--- src/rtl/hazard_sweep_ctrl_if.sv ---
// Control/result bundle between the test master and the hazard sweep sequencer.
// The master issues start/abort and accepts results; the slave is the sequencer.
interface hazard_sweep_ctrl_if #(
    parameter int CNT_W = 3
);
    logic             start;
    logic             abort;
    logic             busy;
    logic             done;
    logic             res_valid;
    logic             res_ready;
    logic [2:0]       res_vec;
    logic [1:0]       res_bit;
    logic [1:0]       res_class;
    logic [CNT_W-1:0] res_toggles;
    logic [4:0]       hazard_cnt;

    modport master (
        output start, abort, res_ready,
        input  busy, done, res_valid, res_vec, res_bit, res_class, res_toggles, hazard_cnt
    );

    modport slave (
        input  start, abort, res_ready,
        output busy, done, res_valid, res_vec, res_bit, res_class, res_toggles, hazard_cnt
    );
endinterface

--- src/rtl/hazard_sweep_ctrl.sv ---
// Hazard sweep sequencer: walks every single-bit transition of a 3-input
// function block, counts output toggles over an observation window and
// classifies each transition as clean, static hazard, dynamic hazard or
// functional error. Results are streamed out with a valid/ready handshake.
module hazard_sweep_ctrl #(
    parameter int         SETTLE  = 4,
    parameter logic [7:0] FUNC_TT = 8'h8D,
    parameter int         CNT_W   = 3
) (
    input  logic               clk,
    input  logic               rst_n,
    hazard_sweep_ctrl_if.slave bus,
    output logic               dut_a,
    output logic               dut_b,
    output logic               dut_c,
    input  logic               dut_out
);

    typedef enum logic [2:0] {
        ST_IDLE    = 3'd0,
        ST_BASE    = 3'd1,
        ST_OBSERVE = 3'd2,
        ST_REPORT  = 3'd3,
        ST_DONE    = 3'd4
    } state_t;

    localparam logic [7:0]       LAST_CYC = 8'(SETTLE - 1);
    localparam logic [CNT_W-1:0] TOG_MAX  = {CNT_W{1'b1}};
    localparam logic [CNT_W-1:0] TOG_ZERO = {CNT_W{1'b0}};
    localparam logic [CNT_W-1:0] TOG_ONE  = CNT_W'(32'd1);
    localparam logic [4:0]       HAZ_MAX  = 5'd31;

    // One-hot mask of the input being flipped: k=0 -> c, 1 -> b, 2 -> a.
    function automatic logic [2:0] flip_mask(input logic [1:0] k);
        case (k)
            2'd0:    flip_mask = 3'b001;
            2'd1:    flip_mask = 3'b010;
            2'd2:    flip_mask = 3'b100;
            default: flip_mask = 3'b000;
        endcase
    endfunction

    // Transition class from the final sample, golden before/after values and toggle count.
    function automatic logic [1:0] classify(input logic             final_v,
                                            input logic             eb,
                                            input logic             ea,
                                            input logic [CNT_W-1:0] tog);
        if (final_v != ea) begin
            classify = 2'd3;
        end else if ((eb == ea) && (tog > TOG_ZERO)) begin
            classify = 2'd1;
        end else if ((eb != ea) && (tog > TOG_ONE)) begin
            classify = 2'd2;
        end else begin
            classify = 2'd0;
        end
    endfunction

    state_t           state_r, state_s;
    logic [7:0]       cyc_r, cyc_s;
    logic [2:0]       v_r, v_s;
    logic [1:0]       k_r, k_s;
    logic             prev_r, prev_s;
    logic [CNT_W-1:0] tog_r, tog_s;
    logic [2:0]       drv_r, drv_s;
    logic             busy_r, busy_s;
    logic             done_r, done_s;
    logic             valid_r, valid_s;
    logic [2:0]       vec_r, vec_s;
    logic [1:0]       bit_r, bit_s;
    logic [1:0]       class_r, class_s;
    logic [CNT_W-1:0] tog_out_r, tog_out_s;
    logic [4:0]       haz_r, haz_s;

    logic [2:0]       mask_s;
    logic [CNT_W-1:0] tog_inc_s;
    logic [1:0]       class_calc_s;
    logic             is_hazard_s;
    logic [2:0]       nv_s;
    logic [1:0]       nk_s;
    logic             last_pair_s;

    assign mask_s       = flip_mask(k_r);
    assign tog_inc_s    = ((dut_out != prev_r) && (tog_r != TOG_MAX)) ? (tog_r + TOG_ONE) : tog_r;
    assign class_calc_s = classify(dut_out, FUNC_TT[v_r], FUNC_TT[v_r ^ mask_s], tog_inc_s);
    assign is_hazard_s  = (class_calc_s == 2'd1) || (class_calc_s == 2'd2);
    assign nk_s         = (k_r == 2'd2) ? 2'd0 : (k_r + 2'd1);
    assign nv_s         = (k_r == 2'd2) ? (v_r + 3'd1) : v_r;
    assign last_pair_s  = (v_r == 3'd7) && (k_r == 2'd2);

    // Next-state and next-output logic for the sweep sequencer.
    always_comb begin
        state_s   = state_r;
        cyc_s     = cyc_r;
        v_s       = v_r;
        k_s       = k_r;
        prev_s    = prev_r;
        tog_s     = tog_r;
        drv_s     = drv_r;
        busy_s    = busy_r;
        done_s    = 1'b0;
        valid_s   = valid_r;
        vec_s     = vec_r;
        bit_s     = bit_r;
        class_s   = class_r;
        tog_out_s = tog_out_r;
        haz_s     = haz_r;

        if (bus.abort && (state_r != ST_IDLE)) begin
            // Abort wins over a simultaneous handshake; drives and hazard count hold.
            state_s = ST_IDLE;
            cyc_s   = 8'd0;
            tog_s   = TOG_ZERO;
            busy_s  = 1'b0;
            valid_s = 1'b0;
        end else begin
            case (state_r)
                ST_IDLE: begin
                    if (bus.start) begin
                        state_s = ST_BASE;
                        cyc_s   = 8'd0;
                        v_s     = 3'd0;
                        k_s     = 2'd0;
                        tog_s   = TOG_ZERO;
                        haz_s   = 5'd0;
                        busy_s  = 1'b1;
                        drv_s   = 3'd0;
                    end else begin
                        busy_s  = 1'b0;
                    end
                end
                ST_BASE: begin
                    if (cyc_r == LAST_CYC) begin
                        state_s = ST_OBSERVE;
                        cyc_s   = 8'd0;
                        prev_s  = dut_out;
                        drv_s   = v_r ^ mask_s;
                    end else begin
                        cyc_s   = cyc_r + 8'd1;
                    end
                end
                ST_OBSERVE: begin
                    prev_s = dut_out;
                    tog_s  = tog_inc_s;
                    if (cyc_r == LAST_CYC) begin
                        state_s   = ST_REPORT;
                        cyc_s     = 8'd0;
                        valid_s   = 1'b1;
                        vec_s     = v_r;
                        bit_s     = k_r;
                        class_s   = class_calc_s;
                        tog_out_s = tog_inc_s;
                        if (is_hazard_s && (haz_r != HAZ_MAX)) begin
                            haz_s = haz_r + 5'd1;
                        end else begin
                            haz_s = haz_r;
                        end
                    end else begin
                        cyc_s = cyc_r + 8'd1;
                    end
                end
                ST_REPORT: begin
                    if (bus.res_ready) begin
                        valid_s = 1'b0;
                        tog_s   = TOG_ZERO;
                        v_s     = nv_s;
                        k_s     = nk_s;
                        if (last_pair_s) begin
                            state_s = ST_DONE;
                            busy_s  = 1'b0;
                            done_s  = 1'b1;
                        end else begin
                            state_s = ST_BASE;
                            cyc_s   = 8'd0;
                            drv_s   = nv_s;
                        end
                    end else begin
                        valid_s = 1'b1;
                    end
                end
                ST_DONE: begin
                    state_s = ST_IDLE;
                end
                default: begin
                    state_s = ST_IDLE;
                    busy_s  = 1'b0;
                    valid_s = 1'b0;
                end
            endcase
        end
    end

    // State and registered outputs; everything clears on async reset.
    always_ff @(posedge clk or negedge rst_n) begin
        if (!rst_n) begin
            state_r   <= ST_IDLE;
            cyc_r     <= 8'd0;
            v_r       <= 3'd0;
            k_r       <= 2'd0;
            prev_r    <= 1'b0;
            tog_r     <= TOG_ZERO;
            drv_r     <= 3'd0;
            busy_r    <= 1'b0;
            done_r    <= 1'b0;
            valid_r   <= 1'b0;
            vec_r     <= 3'd0;
            bit_r     <= 2'd0;
            class_r   <= 2'd0;
            tog_out_r <= TOG_ZERO;
            haz_r     <= 5'd0;
        end else begin
            state_r   <= state_s;
            cyc_r     <= cyc_s;
            v_r       <= v_s;
            k_r       <= k_s;
            prev_r    <= prev_s;
            tog_r     <= tog_s;
            drv_r     <= drv_s;
            busy_r    <= busy_s;
            done_r    <= done_s;
            valid_r   <= valid_s;
            vec_r     <= vec_s;
            bit_r     <= bit_s;
            class_r   <= class_s;
            tog_out_r <= tog_out_s;
            haz_r     <= haz_s;
        end
    end

    assign dut_a           = drv_r[2];
    assign dut_b           = drv_r[1];
    assign dut_c           = drv_r[0];
    assign bus.busy        = busy_r;
    assign bus.done        = done_r;
    assign bus.res_valid   = valid_r;
    assign bus.res_vec     = vec_r;
    assign bus.res_bit     = bit_r;
    assign bus.res_class   = class_r;
    assign bus.res_toggles = tog_out_r;
    assign bus.hazard_cnt  = haz_r;

endmodule

--- src/flat_wrapper.sv ---
// flat-port wrapper written by rule: the top's interface ports become plain ports
module hazard_sweep_ctrl_flat 
#(
    parameter int         SETTLE  = 4,
    parameter logic [7:0] FUNC_TT = 8'h8D,
    parameter int         CNT_W   = 3
)
  (clk, rst_n, dut_a, dut_b, dut_c, dut_out, bus_start, bus_abort, bus_res_ready, bus_busy, bus_done, bus_res_valid, bus_res_vec, bus_res_bit, bus_res_class, bus_res_toggles, bus_hazard_cnt);
  hazard_sweep_ctrl_if #(.CNT_W(CNT_W)) bus_i ();
  input  logic clk;
  input  logic rst_n;
  output logic dut_a;
  output logic dut_b;
  output logic dut_c;
  input  logic dut_out;
  input wire logic [$bits(bus_i.start)-1:0] bus_start;
  input wire logic [$bits(bus_i.abort)-1:0] bus_abort;
  input wire logic [$bits(bus_i.res_ready)-1:0] bus_res_ready;
  output wire logic [$bits(bus_i.busy)-1:0] bus_busy;
  output wire logic [$bits(bus_i.done)-1:0] bus_done;
  output wire logic [$bits(bus_i.res_valid)-1:0] bus_res_valid;
  output wire logic [$bits(bus_i.res_vec)-1:0] bus_res_vec;
  output wire logic [$bits(bus_i.res_bit)-1:0] bus_res_bit;
  output wire logic [$bits(bus_i.res_class)-1:0] bus_res_class;
  output wire logic [$bits(bus_i.res_toggles)-1:0] bus_res_toggles;
  output wire logic [$bits(bus_i.hazard_cnt)-1:0] bus_hazard_cnt;
  assign bus_i.start = bus_start;
  assign bus_i.abort = bus_abort;
  assign bus_i.res_ready = bus_res_ready;
  assign bus_busy = bus_i.busy;
  assign bus_done = bus_i.done;
  assign bus_res_valid = bus_i.res_valid;
  assign bus_res_vec = bus_i.res_vec;
  assign bus_res_bit = bus_i.res_bit;
  assign bus_res_class = bus_i.res_class;
  assign bus_res_toggles = bus_i.res_toggles;
  assign bus_hazard_cnt = bus_i.hazard_cnt;
  hazard_sweep_ctrl #(.SETTLE(SETTLE), .FUNC_TT(FUNC_TT), .CNT_W(CNT_W)) u_core (.clk(clk), .rst_n(rst_n), .bus(bus_i), .dut_a(dut_a), .dut_b(dut_b), .dut_c(dut_c), .dut_out(dut_out));
endmodule
--- config.mk ---
export PLATFORM = ihp-sg13g2
export DESIGN_NAME = hazard_sweep_ctrl_flat
export DESIGN_NICKNAME = d
export VERILOG_FILES = /design/src/rtl/hazard_sweep_ctrl_if.sv /design/src/rtl/hazard_sweep_ctrl.sv /design/src/flat_wrapper.sv
export SDC_FILE = /design/constraint.sdc
export NUM_CORES = 1
export LEC_CHECK = 0
export BUFFER_PORTS_ARGS = -buffer_cell sg13g2_buf_2
export CAP_MARGIN = 20
export CORE_MARGIN = 24
export CORE_UTILIZATION = 40
export DETAILED_ROUTE_END_ITERATION = 10
export PLACE_DENSITY = 0.69
export SYNTH_ARGS = -nofsm -noshare
export SYNTH_HDL_FRONTEND = slang
export SYNTH_SLANG_ARGS = --single-unit
--- constraint.sdc ---
create_clock -name clk -period 1.7 [get_ports clk]
set_input_delay 0.17 -clock clk [delete_from_list [all_inputs] [get_ports clk]]
set_output_delay 0.17 -clock clk [all_outputs]
set_load 0.02 [all_outputs]
### Yosys cells after proc, flatten, opt, wreduce, memory -nomap -nowiden

Memory sizes are Yosys's and may differ from the RTL's.
Cells that the tools add are included.

* $add $sub $neg: 5
* bitwise logic cells: 2
* reduce and logical (&&, ||, !) cells: 29
* equal/unequal tests: 30
* magnitude comparators: 4
* multiplexer cells: 54

Operator list (number)
* two-way mux 3 bit: 15
* two-way mux 8 bit: 5
* one-hot mux 3 bit (3 select lines): 3
* one-hot mux 8 bit (3 select lines): 1
* two-way mux 5 bit: 3
* two-way mux 1 bit: 14
* two-way mux 2 bit: 6
* one-hot mux 3 bit (4 select lines): 1
* AND reduction 3 bit: 4
* AND reduction 4 bit: 3
* inequality test 2 x 1 -> 1 bit, second input constant: 5
* one-hot mux 5 bit (2 select lines): 1
* inequality test 3 x 1 -> 1 bit, second input constant: 3
* adder 8 x 1 -> 8 bit, second input constant: 1
* equality test 8 x 2 -> 1 bit, second input constant: 1
* < comparator 3 x 4 -> 1 bit, second input constant: 2
* nonzero test 4 bit: 2
* adder 3 x 1 -> 3 bit, second input constant: 2
* equality test 3 x 2 -> 1 bit, second input constant: 2
* equality test 3 bit, second input constant: 2
* > comparator 3 x 1 -> 1 bit, second input constant: 2
* logical AND 1 bit: 6
* inequality test 2 bit, second input constant: 3
* inequality test 3 x 2 -> 1 bit, second input constant: 2
* 25 further kinds: 35

* bits of input ports: 6
* register bits after elaboration: 41
* memory bits (read-only): 16
* logic and storage cells: 141
* memories kept: 2
* output and inout port bits: 21

Memory list
* (no name shown): depth 8, bits a word 1, read ports 1, clocked after memory_dff 0, wr ports 0, line hazard_sweep_ctrl.sv:85 `assign class_calc_s = classify(dut_out, FUNC_TT[v_r], FUNC_TT[v_r ^ mask_s], tog_inc_s);`
* (no name shown): depth 8, bits a word 1, read ports 1, clocked after memory_dff 0, wr ports 0, line hazard_sweep_ctrl.sv:85

### Longest topological paths before layout

Gate-level depths: netlist of run 1.

* word-level depth: 16
* mapped depth: 9

### Least setup slack after synthesis of run 1

Ideal clock, no wire load.

* kind: reg-to-reg
* start point: reg u_core.cyc_r[2]
* end point: reg u_core.haz_r[2] (netlist: u_core.bus.hazard_cnt[2])
* buffers on the path: 0
* cell stages (with the launch flop): 7
* arrival: 1.167 ns
* period minus slack after synthesis: 1.289 ns
* setup slack: 0.411 ns
* path through: dfrbpq_1 nor4_1 nand4_1 nor2_2 and4_1 a221oi_1 or3_1

* word-level cells in the longest chain between the ends: 3

RTL lines
* start, declared: line hazard_sweep_ctrl.sv:60 `logic [7:0] cyc_r, cyc_s;`
* start signal, assigned: line hazard_sweep_ctrl.sv:213 `cyc_r <= cyc_s;`
* equality test 8 x 2 -> 1 bit: line hazard_sweep_ctrl.sv:145 `if (cyc_r == LAST_CYC) begin`
* inequality test 2 x 1 -> 1 bit (no line)
* AND reduction 5 bit (no line)
* end signal, assigned: line hazard_sweep_ctrl.sv:226 `haz_r <= haz_s;`
* end, declared: line hazard_sweep_ctrl.sv:73 `logic [4:0] haz_r, haz_s;`

No other way between the ends.
A chain may end at the register's enable or synchronous reset.

### Final worst setup path of run 1

* start point: reg u_core.v_r[1]
* end point: reg u_core.drv_r[0]

* word-level cells in the longest chain between the ends: 4

RTL lines
* start, declared: line hazard_sweep_ctrl.sv:61 `logic [2:0] v_r, v_s;`
* start signal, assigned: line hazard_sweep_ctrl.sv:214 `v_r <= v_s;`
* equality test 3 bit: line hazard_sweep_ctrl.sv:89 `assign last_pair_s = (v_r == 3'd7) && (k_r == 2'd2);`
* logical AND 1 bit: line hazard_sweep_ctrl.sv:89
* inequality test 2 bit (no line)
* AND reduction 6 bit (no line)
* end signal, assigned: line hazard_sweep_ctrl.sv:218 `drv_r <= drv_s;`
* end, declared: line hazard_sweep_ctrl.sv:65 `logic [2:0] drv_r, drv_s;`

No other way between the ends.

==> results.txt, run 1 <==
For this design, the CTS-stage hold fixing added 0 buffers. The type of element launching the critical path is a register. The worst path uses 86.4% of the clock period.

The number of hold-slack violations in the final timing report was 0; the post-synthesis instance area was 4480 um2. The clock latency of the later-clocked register in the worst-skew pair is 0.23 ns, and the clock-pin slew on the worst setup and hold paths is 0.04 ns. The maximum resistive drop on vdd was 4.53 mV; the tightest slew margin relative to the limit was 86.7%.

Dividing the detail-routed wire length by the instance count gives 22.9 um. Entering global routing, the biggest net connects 9 pins. The initial antenna violation count is 0. The slowest stage of the critical path belongs to the cell o21ai_1. The standby leakage power was 0.378 uW; the worst slack on hold paths was 0.123 ns. The chip width came out at 154 um. The die covers 23700 um2.

Across every metal layer, demand over resource in global routing totals 4.86%. In the final design database the tool counted 354 nets. The repair_antennas step left the layout with diodes totalling 0. The beginning of the worst register-to-register path was u_core.v_r[1]$_DFFE_PN0P_. The run gives 0 as the aggregate global routing overflow. The run gives 0 ns as the post-route setup TNS. The final route contains 2213 vias. For the count of final setup violators, the log shows 0.

The number of global-route vias before repair was 2194; the delay of the slowest cell on the worst path was 0.25 ns. For this run, the detailed router's first-pass iteration total came to 4. The worst register-to-register path ends at u_core.drv_r[0]$_DFFE_PN0P_. Setup repair after global routing left no endpoint under its margin.

For this design the ratio of total power to cell area is 515 nW/um2. The critical path data arrival time came out at 1.58 ns. Dominant cell type by count on the critical path: o21ai_1. Per report_power, the sequential group accounts for 59.2% of the total. In this run the mean area of a mapped cell was 14.8 um2. The multi-input gate area in the final layout was 2220 um2.

The flow ran to the end, and the final reports show no timing, DRC or antenna violations. The run gives 4280 um as the wire length the detailed router placed on Metal2. The TritonCTS sink count was 41. In the detailed route, the total length drawn on Metal3 is 3660 um.

The internal portion of the total power is 1870 uW. The logs give 0.00865 ns for the worst clock skew and 0 for the well tap count. The sequential-to-total area share from yosys stat was 44.8%; the fraction of power spent switching nets was 26.6%.

For the number of gates resized after cts, the log shows 0. For the initial cell density of the core, the log shows 41.6%. The number of port buffers is 26.

The critical path goes through buf_1 -> and2_1 -> and3_1 -> o21ai_1 -> o21ai_1 -> nor3_1 -> a21o_1. The time the final worst path needs with I/O delays and setup was 1.47 ns; the maximum fanout along the worst path was 8. Buffers added to address setup during post-CTS repair amount to 0. The area added between synthesis and finish was 10.0%. The worst setup path is captured at a register. The biggest area contributor in the post-synthesis netlist is dfrbpq_1. The portion of total power attributed to the clock network was 17.2%; the buffer levels on the longest clock path was 2. The synthesized design contains 41 register bits. The initial detailed-routing violation count is 132, and the number of unique standard cell types used by synthesis is 32.

Leaving out fill and tap cells, the most frequent cells in the layout are dfrbpq_1, o21ai_1, buf_2, nand2_1, nor2_1. The average via count per standard cell was 6.27. The worst path meets setup with 0.231 ns of slack. Across the run, the number of max-cap violations was 0. The logs give 10800 um2 for the area inside the core boundary and 13400 um for the global-route wire length before repair. For the worst flop-to-flop path, the logic depth is 7. The final count of pins violating max slew came out at 0. After technology mapping, the gate count stands at 302. Kind of critical path: register to register.

The number of nets still failing antenna checks after routing was 0. Class of the tightest hold or removal check: primary input to asynchronous set/reset pin. The primary flip-flop cell chosen by synthesis mapping was dfrbpq_1. The worst-case setup slack after placement is 0.267 ns, and the area share of the largest cell type after synthesis is 44.8%. Synthesis produced a netlist with a net count of 308. The logs give 1 for the count of yosys warnings during synthesis and 675 uW for the net switching power. For the number of DRC violations after detailed routing, the log shows 0.

The worst-case register-to-register setup slack was 0.23 ns; the highest attainable clock frequency was 0.681 GHz. For the pin with the worst max-slew slack, the measured transition is 0.333 ns. Required time of the critical path: 1.82 ns. After filler insertion, the fill cell instance count of the layout stands at 690.

The library cell used most frequently in the layout, excluding fill and tap cells, is dfrbpq_1. Summed over all nets, the half-perimeter wirelength after detailed placement is 6170 um. Ranked by total cell area, the synthesized netlist is headed by dfrbpq_1, o21ai_1, nand2_1, nor2_1, a21oi_1.

Measured along the y axis, the die boundary spans 154 um. Registers take 2010 um2. The number of placement rows is 27. At the end of routability-driven placement, the weighted congestion stood at 0.492. In the detailed route, the total length drawn on Metal4 is 134 um. The tools report the max-fanout violation count as 0. TritonCTS built the clock tree.

In this run, the combinational gates consume 23.6% of the power. Pin placement for this block handled 27 I/O pins. CTS built an H-tree with a depth of 3. The TritonCTS buffer count came out at 9. The tools report the buffer type at the clock tree root as buf_4. The fraction of final layout cells with drive strength greater than 1 came out at 12.5%.

For the total wire length after detailed routing, the log shows 8070 um.
## registers in the layout, indices dropped and copies added, names as in the netlist
name,cells
u_core.k_r,2
u_core.bus.res_valid,1
u_core.cyc_r,8
u_core.bus.hazard_cnt,5
u_core.bus.busy,1
u_core.bus.res_vec,3
u_core.bus.res_bit,2
u_core.prev_r,1
u_core.v_r,3
u_core.drv_r,3
u_core.tog_r,3
u_core.bus.done,1
u_core.state_r,3
u_core.bus.res_toggles,3
u_core.bus.res_class,2
## power by group through the flow
stage	combinational [uW]	clock [uW]	sequential, uW
after detailed placement	597	0	1520
after CTS	601	448	1500
after global routing	681	493	1510
after floorplan	422	0	1520
after global placement	589	0	1520
final	600	438	1500
## metrics by stage
stage / cells / power [uW] / instance area [um2] / util, %
floorplan: 302 / 1940 / 4480 / -
global placement: 337 / 2110 / 4760 / 44.2
detailed placement: 337 / 2120 / 4760 / 44.2
CTS: 353 / 2550 / 4930 / 45.8
global route: 353 / 2690 / 4930 / 45.8
finish: 353 / 2540 / 4930 / 45.8
## critical path: cells and delay by family (launching register included)
kind / cells / cell delay (ns)
and+or+nand+nor: 3 / 0.47
AOI/OAI and AO/OA: 3 / 0.45
buffers and inverters: 1 / 0.19
DFF: 1 / 0.23
## Yosys cell counts (4+ instances only)
library cell / instances
a21o_1: 6
a21oi_1: 20
a221oi_1: 6
a22oi_1: 9
and2_1: 7
and3_1: 4
and4_1: 4
buf_1: 12
dfrbpq_1: 41
inv_1: 20
mux2_1: 9
nand2_1: 29
nand2b_1: 5
nand3_1: 11
nand3b_1: 6
nor2_1: 28
nor2b_1: 9
nor3_1: 7
o21ai_1: 39
or2_1: 8
xor2_1: 5
## layout make-up
cell class	instances	share of cell area, %
inverter	20	2.21
clock buffer	9	2.65
timing repair buffer	51	8.61
multi-input combinational	225	45.0
clock inverter	7	0.773
sequential	41	40.7
## how the worst max path moves through the flow
| stage | start | endpoint | slack [ns] | cells after the start |
|---|---|---|---|---|
| finish | u_core.v_r[1]$_DFFE_PN0P_ | u_core.drv_r[0]$_DFFE_PN0P_ | 0.23 | 7 |
| CTS | u_core.v_r[1]$_DFFE_PN0P_ | u_core.drv_r[0]$_DFFE_PN0P_ | 0.25 | 7 |
| global route | u_core.v_r[1]$_DFFE_PN0P_ | u_core.bus.hazard_cnt[1]$_DFFE_PN0P_ | 0.09 | 8 |
| global placement | u_core.v_r[1]$_DFFE_PN0P_ | u_core.drv_r[0]$_DFFE_PN0P_ | 0.28 | 7 |
| detailed placement | u_core.v_r[1]$_DFFE_PN0P_ | u_core.drv_r[0]$_DFFE_PN0P_ | 0.27 | 7 |
| floorplan | u_core.cyc_r[2]$_DFFE_PN0P_ | u_core.bus.hazard_cnt[2]$_DFFE_PN0P_ | 0.41 | 6 |
## metal layers
metal	share of wire (%)	global-route usage, %	vias to the layer above
Metal4	1.7	0	0
Metal3	45	7.81	30
Metal5	0	0	-
Metal2	53	12.1	1002
Metal1	-	-	1181
## logic make-up (layout without fill, tap and decap cells)
kind of cell | Yosys count | after routing | share of synthesized area, %
AND/OR/NAND/NOR | 129 | 129 | 25.9
AO/OA/AOI/OAI | 80 | 80 | 17.8
flip-flops | 41 | 41 | 44.8
buffers and inverters | 36 | 87 | 5.63
multiplexers | 9 | 9 | 3.64
XOR/XNOR | 7 | 7 | 2.27
Note: power is estimated with default switching activity, not from simulation.
==> run 2: changes to the inputs <==
--- a/config.mk
+++ b/config.mk
@@ -8,9 +8,9 @@
 export BUFFER_PORTS_ARGS = -buffer_cell sg13g2_buf_2
 export CAP_MARGIN = 20
 export CORE_MARGIN = 24
-export CORE_UTILIZATION = 40
+export CORE_UTILIZATION = 59
 export DETAILED_ROUTE_END_ITERATION = 10
-export PLACE_DENSITY = 0.69
+export PLACE_DENSITY = 0.93
 export SYNTH_ARGS = -nofsm -noshare
 export SYNTH_HDL_FRONTEND = slang
 export SYNTH_SLANG_ARGS = --single-unit
==> constraint.sdc (replaced) <==
create_clock -name clk -period 1.7 [get_ports clk]
set_input_delay 0.17 -clock clk [delete_from_list [all_inputs] [get_ports clk]]
set_output_delay 0.17 -clock clk [all_outputs]
set_load 0.1 [all_outputs]
==> results.txt, run 2 (synthesis results as in run 1) <==
The run finished with clean final reports. The library cell used most frequently in the layout, excluding fill and tap cells, is dfrbpq_1. The total wire length after detailed routing is 7970 um. The overall die area was 18300 um2. The initial antenna violation count is 0, and the number of hold buffers added after cts is 0. The clock latency of the later-clocked register in the worst-skew pair was 0.23 ns; the overall global routing resource usage was 6.13%.

The worst hold path belongs to the class primary input to asynchronous set/reset pin. The end of the worst register-to-register path is u_core.bus.hazard_cnt[2]$_DFFE_PN0P_. The worst register-to-register path has a setup slack of 0.15 ns. TritonCTS built the clock tree.

The detail route stage leaves a number of antenna-violating nets equal to 0. The post-route setup TNS is 0 ns, and the tightest slew margin relative to the limit is 84.8%. STA classifies the critical path endpoint as a register. Post-CTS repair changed the size of 0 cells. Once detailed placement completed, the half-perimeter wirelength came to 6230 um. The type of element launching the critical path is a register. The logs give 7220 um2 for the area inside the core boundary and 41 for the TritonCTS sink count.

The tools report the max-capacitance violation count as 0. The logs give 353 for the net count of the finished layout and 9 for the pin count of the biggest net entering global routing. The wire length the detailed router placed on Metal2 is 4180 um.

The standby leakage power was 0.168 uW. The multi-input gate area in the final layout is 2220 um2, and the chip width is 135 um. The final core area utilization was 68.1%.

The register with the most flip-flops in the layout has 8 of them. The area growth from synthesis to layout is 9.80%. At the pin with the least slew margin, the transition time is 0.382 ns. The worst register-to-register path has a depth of 6. Derived from the worst setup path, the maximum achievable clock frequency is 0.647 GHz. Required time of the critical path: 1.81 ns.

Setup repair after global routing left no endpoint under its margin. The pre-antenna-repair detailed-routing pass consisted of 4 iterations. The time the final worst path needs with I/O delays and setup is 1.55 ns, and the maximum resistive drop on vdd is 3.74 mV. The tools report the critical path data arrival time as 1.66 ns. Between clock sinks in the finished design, the worst skew comes to 0.00838 ns. The number of global-route vias before repair is 2199. The number of hold-slack violations in the final timing report is 0, and the initial detailed-routing violation count is 181.

Cells with a size suffix above 1 make up 11.9% of the layout. The tools report the buffer type at the clock tree root as buf_4. Registers take 2010 um2. The number of antenna diodes in the final layout is 0. Counting the fill cells in the layout gives 348. After detailed routing, the Metal4 layer carries 363 um of wire.

Kind of critical path: register to register. The well tap count was 0. The logs give 2 for the buffer levels on the longest clock path and 9 for the TritonCTS buffer count. The uppermost layer routed was Metal4.

The number of placement rows is 22. Final count of pins violating max slew: 0. The run gives 0 as the number of DRC violations after detailed routing. The total power per unit cell area was 542 nW/um2. Clock-pin slew was measured on the worst setup and hold paths at 0.05 ns.

In the finished design, the share of the clock period the worst path needs comes to 91.0%. The Metal3 routed wirelength is 3430 um. In this run the critical register-to-register path is launched from u_core.cyc_r[2]$_DFFE_PN0P_. In this run the number of H-tree levels came out at 3.

After detailed routing, the average wire length per cell comes to 22.6 um. Input and output buffers added on the ports amount to 26. After clock tree synthesis, the setup repair step added 0 buffers. Routability-driven placement finished with a final weighted congestion of 0.468. The first global-routing pass estimated 12900 um of wire. The logs give 27 for the count of pins on the block boundary and 0 for the max-fanout violation count. Ranked by flip-flop count, first place goes to u_core.cyc_r.

The die outline height is 135 um, and the count of final setup violators is 0. The top cell types in the final layout, fill and taps aside, are dfrbpq_1, o21ai_1, nand2_1, nor2_1, buf_2. The routed via count was 2256; the maximum fanout along the worst path was 6.

The average via count per standard cell came out at 6.41. The total overflow left after global routing is 0. For this configuration, the core starts out at a cell density of 62.0%.
## run 2: worst max path at each step
stage                                         start                              endpoint  slack (ns)
2_1_floorplan  u_core.bus.hazard_cnt[0]$_DFFE_PN0P_  u_core.bus.hazard_cnt[2]$_DFFE_PN0P_        0.41
6_report                u_core.cyc_r[2]$_DFFE_PN0P_  u_core.bus.hazard_cnt[2]$_DFFE_PN0P_        0.15
5_1_grt                 u_core.cyc_r[2]$_DFFE_PN0P_  u_core.bus.hazard_cnt[2]$_DFFE_PN0P_        0.01
4_1_cts                 u_core.cyc_r[2]$_DFFE_PN0P_  u_core.bus.hazard_cnt[2]$_DFFE_PN0P_        0.17
3_5_place_dp            u_core.cyc_r[2]$_DFFE_PN0P_  u_core.bus.hazard_cnt[2]$_DFFE_PN0P_        0.20
3_3_place_gp            u_core.cyc_r[2]$_DFFE_PN0P_  u_core.bus.hazard_cnt[2]$_DFFE_PN0P_        0.27
## run 2: report_power, final
| group | switching [uW] | internal, uW | total [uW] |
|---|---|---|---|
| clock network | 229 | 207 | 436 |
| registers | 73.5 | 1430 | 1510 |
| logic | 497 | 225 | 722 |
| total | 799 | 1870 | 2670 |
## run 2: through the flow
step,hold slack [ns],cell area [um2],setup WS (ns),total power [uW],instances
after floorplan,0.260,4480,0.406,2070,302
after global placement,0.271,4750,0.272,2220,336
after detailed placement,0.282,4750,0.195,2240,336
after CTS,0.117,4920,0.171,2670,352
after global routing,0.106,4920,0.0136,2790,352
final,0.121,4920,0.153,2670,352
## run 2: layout make-up
type	instances	area share (%)
clock buffers	9	2.65
clock inverters	7	0.774
inverters	20	2.21
multi-input cells	225	45.1
flip-flops and latches	41	40.8
repair buffers	50	8.41
## run 2: metal layers
layer | track usage [%] | vias up
Metal1 | - | 1170
Metal2 | 16.1 | 1019
Metal3 | 9.16 | 67
Metal4 | 0.128 | 0
Metal5 | 0 | -
## run 2: worst max-delay path, cell delays in order (launching register included)
cell	delay, ns
dfrbpq_1	0.23
nor4_1	0.19
nand4_1	0.34
nor2_2	0.17
and4_1	0.24
a221oi_1	0.10
or3_1	0.16
==> run 3: changes to the inputs <==
--- a/config.mk
+++ b/config.mk
@@ -8,9 +8,9 @@
 export BUFFER_PORTS_ARGS = -buffer_cell sg13g2_buf_2
 export CAP_MARGIN = 20
 export CORE_MARGIN = 24
-export CORE_UTILIZATION = 59
+export CORE_UTILIZATION = 44
 export DETAILED_ROUTE_END_ITERATION = 10
-export PLACE_DENSITY = 0.93
+export PLACE_DENSITY = 0.74
 export SYNTH_ARGS = -nofsm -noshare
 export SYNTH_HDL_FRONTEND = slang
 export SYNTH_SLANG_ARGS = --single-unit
==> results.txt, run 3 (synthesis results as in run 1) <==
STA classifies the critical path endpoint as a register. Relative to the synthesized area, the layout overhead comes to 9.96%. The tools report the beginning of the worst register-to-register path as u_core.cyc_r[2]$_DFFE_PN0P_.

The worst pin sits at a relative slew slack of 84.2%. After clock tree synthesis, the clock-pin slew on the worst setup and hold paths is 0.05 ns. In this run the deepest clock path goes through 2 buffers. For this run, design rule violations remaining after detail routing come to 0. In this run switching power makes up 29.8% of total power. The run gives 45.2% as the initial cell density of the core.

The worst hold path terminates at u_core.bus.done$_DFF_PN0_. The worst-case setup slack after placement came out at 0.294 ns. Global routing finished with a remaining overflow of 0. The worst hold path belongs to the class primary input to register.

After routing the design area is 4930 um2. The tools report the initial antenna violation count as 0. Entering global routing, the biggest net connects 9 pins. In this run the core area contains 26 standard-cell rows.

After routing, the total negative slack on setup checks comes to 0 ns. The die covers 22200 um2. The number of buffers inserted to repair setup after CTS was 0; the total power per unit cell area was 539 nW/um2. The later pin in the worst-skew pair is clocked with a latency of 0.23 ns. The logs give 0.502 for the last weighted congestion value of the routability-driven placer and 193 for the initial detailed-routing violation count.

Across all layers, the routed design uses 2211 vias. Once layout is complete, the utilization of the core stands at 49.7%. The total wire length after detailed routing was 8040 um. The post-route netlist has 11.9% of its cells at a drive strength greater than 1. In the routed layout, each cell is associated on average with a via count of 6.26.

The root buffer cell chosen for the clock tree is buf_4. Setup repair after global routing left no endpoint under its margin. The H-tree was split into 3 levels. From left edge to right edge, the die measures 149 um.

In the layout the commonest cells are dfrbpq_1, o21ai_1, nand2_1, nor2_1, buf_2. The TritonCTS buffer count is 9, and the final count of pins violating max slew is 0. Combinational logic burns 27.0% of the power.

The register with the most flip-flops in the layout has 8 of them. The design received a total of 0 well taps at floorplan. The number of global-route vias before repair came out at 2205.

For this design the static power due to leakage is 0.328 uW. The run finished with clean final reports. The tools report the count of pins on the block boundary as 27.

STA puts the critical path data required time at 1.81 ns. After legalization and detailed placement, the total HPWL measured 6120 um. Of all nets on the critical path, the largest fanout is 6.

The kind of critical path was register to register. The worst clock skew was 0.00739 ns. Max-fanout violation count: 0.

End of the worst register-to-register path: u_core.bus.hazard_cnt[2]$_DFFE_PN0P_. Of the total power, the clock network draws 16.4%. After detailed routing, the average wire length per cell comes to 22.8 um. The number of antenna diodes in the final layout is 0. The number of gates resized after cts came out at 0. The die outline height was 149 um; the highest attainable clock frequency was 0.682 GHz. The number of fill cells was 606. After floorplanning, the core was sized to cover 9910 um2.

The most frequent standard cell in the layout excluding fill and tap cells was dfrbpq_1. Across every metal layer, demand over resource in global routing totals 5.07%. The tools report the design internal power as 1870 uW. For the max-capacitance violation count, the log shows 0. The worst setup path is launched from a register.

Sequential cells account for 56.6% of the total power. The least setup slack across all paths after layout is 0.235 ns, and the time the final worst path needs with I/O delays and setup is 1.47 ns. For the pin with the worst max-slew slack, the measured transition is 0.395 ns. The worst-case IR drop observed on VDD is 5.60 mV. The logs give 0 for the number of hold buffers added after cts and 0 for the number of nets still failing antenna checks after routing. The tools report the count of final setup violators as 0. The first detailed-routing pass took 4 iterations. TritonCTS built the clock tree. The TritonCTS sink count was 41.

The register name with the most flops was u_core.cyc_r. Critical path data arrival time: 1.58 ns. The first global-routing pass estimated 13000 um of wire. The tools report the number of hold-slack violations in the final timing report as 0. After detailed placement, the total cell area comes to 4760 um2. The worst-case register-to-register setup slack is 0.23 ns. In this run the most critical hold path is launched from bus_res_ready. In this run the tool buffered the top-level ports with 26 buffer cells.

The worst hold path passes through 2 cells. Net switching power: 792 uW. The final critical-path share of the clock period was 86.2%. The net count of the finished layout is 354, and the length in cells of the worst reg-to-reg path is 6.
==> run 3: how the worst max path moves through the flow <==
| stage | end | slack [ns] | cells after the start | start |
|---|---|---|---|---|
| 4_1_cts | u_core.bus.hazard_cnt[2]$_DFFE_PN0P_ | 0.27 | 6 | u_core.cyc_r[2]$_DFFE_PN0P_ |
| 5_1_grt | u_core.drv_r[0]$_DFFE_PN0P_ | 0.09 | 7 | u_core.v_r[1]$_DFFE_PN0P_ |
| 2_1_floorplan | u_core.bus.hazard_cnt[2]$_DFFE_PN0P_ | 0.41 | 5 | u_core.bus.hazard_cnt[0]$_DFFE_PN0P_ |
| 3_3_place_gp | u_core.drv_r[0]$_DFFE_PN0P_ | 0.28 | 7 | u_core.v_r[1]$_DFFE_PN0P_ |
| 3_5_place_dp | u_core.drv_r[0]$_DFFE_PN0P_ | 0.29 | 7 | u_core.v_r[1]$_DFFE_PN0P_ |
| 6_report | u_core.bus.hazard_cnt[2]$_DFFE_PN0P_ | 0.23 | 6 | u_core.cyc_r[2]$_DFFE_PN0P_ |
==> run 3: critical path, stage by stage (launching register included) <==
cell and delay [ns]:
dfrbpq_1 0.23, nor4_1 0.18, nand4_1 0.29, nor2_2 0.16
and4_1 0.23, a221oi_1 0.10, or3_1 0.17
==> run 3: power groups by stage <==
stage	logic, uW	clock network [uW]	registers, uW
after floorplan	423	0	1640
after global placement	708	0	1520
after detailed placement	715	0	1520
after CTS	718	450	1500
after global routing	790	485	1510
final	719	435	1500
==> run 3: area by class of cell <==
cell class	count	area, um2	share of cell area [%]
Multi-Input combinational cell	225	2220	45.1
Sequential cell	41	2010	40.8
Timing Repair Buffer	51	421	8.54
Clock buffer	9	131	2.65
Inverter	20	109	2.21
Clock inverter	7	38.1	0.773
==> run 3: layer usage <==
layer	up-vias	GRT usage, %	wire, um
Metal2	997	12.8	4250
Metal3	37	8.02	3610
Metal5	-	0	0
Metal4	0	0	181
Metal1	1177	-	-
==> run 3: per-stage QoR <==
step	cells	hold slack [ns]	total power, uW
finish	353	0.146	2660
global route	353	0.139	2790
CTS	353	0.139	2670
detailed placement	337	0.277	2240
global placement	337	0.274	2230
floorplan	302	0.260	2070
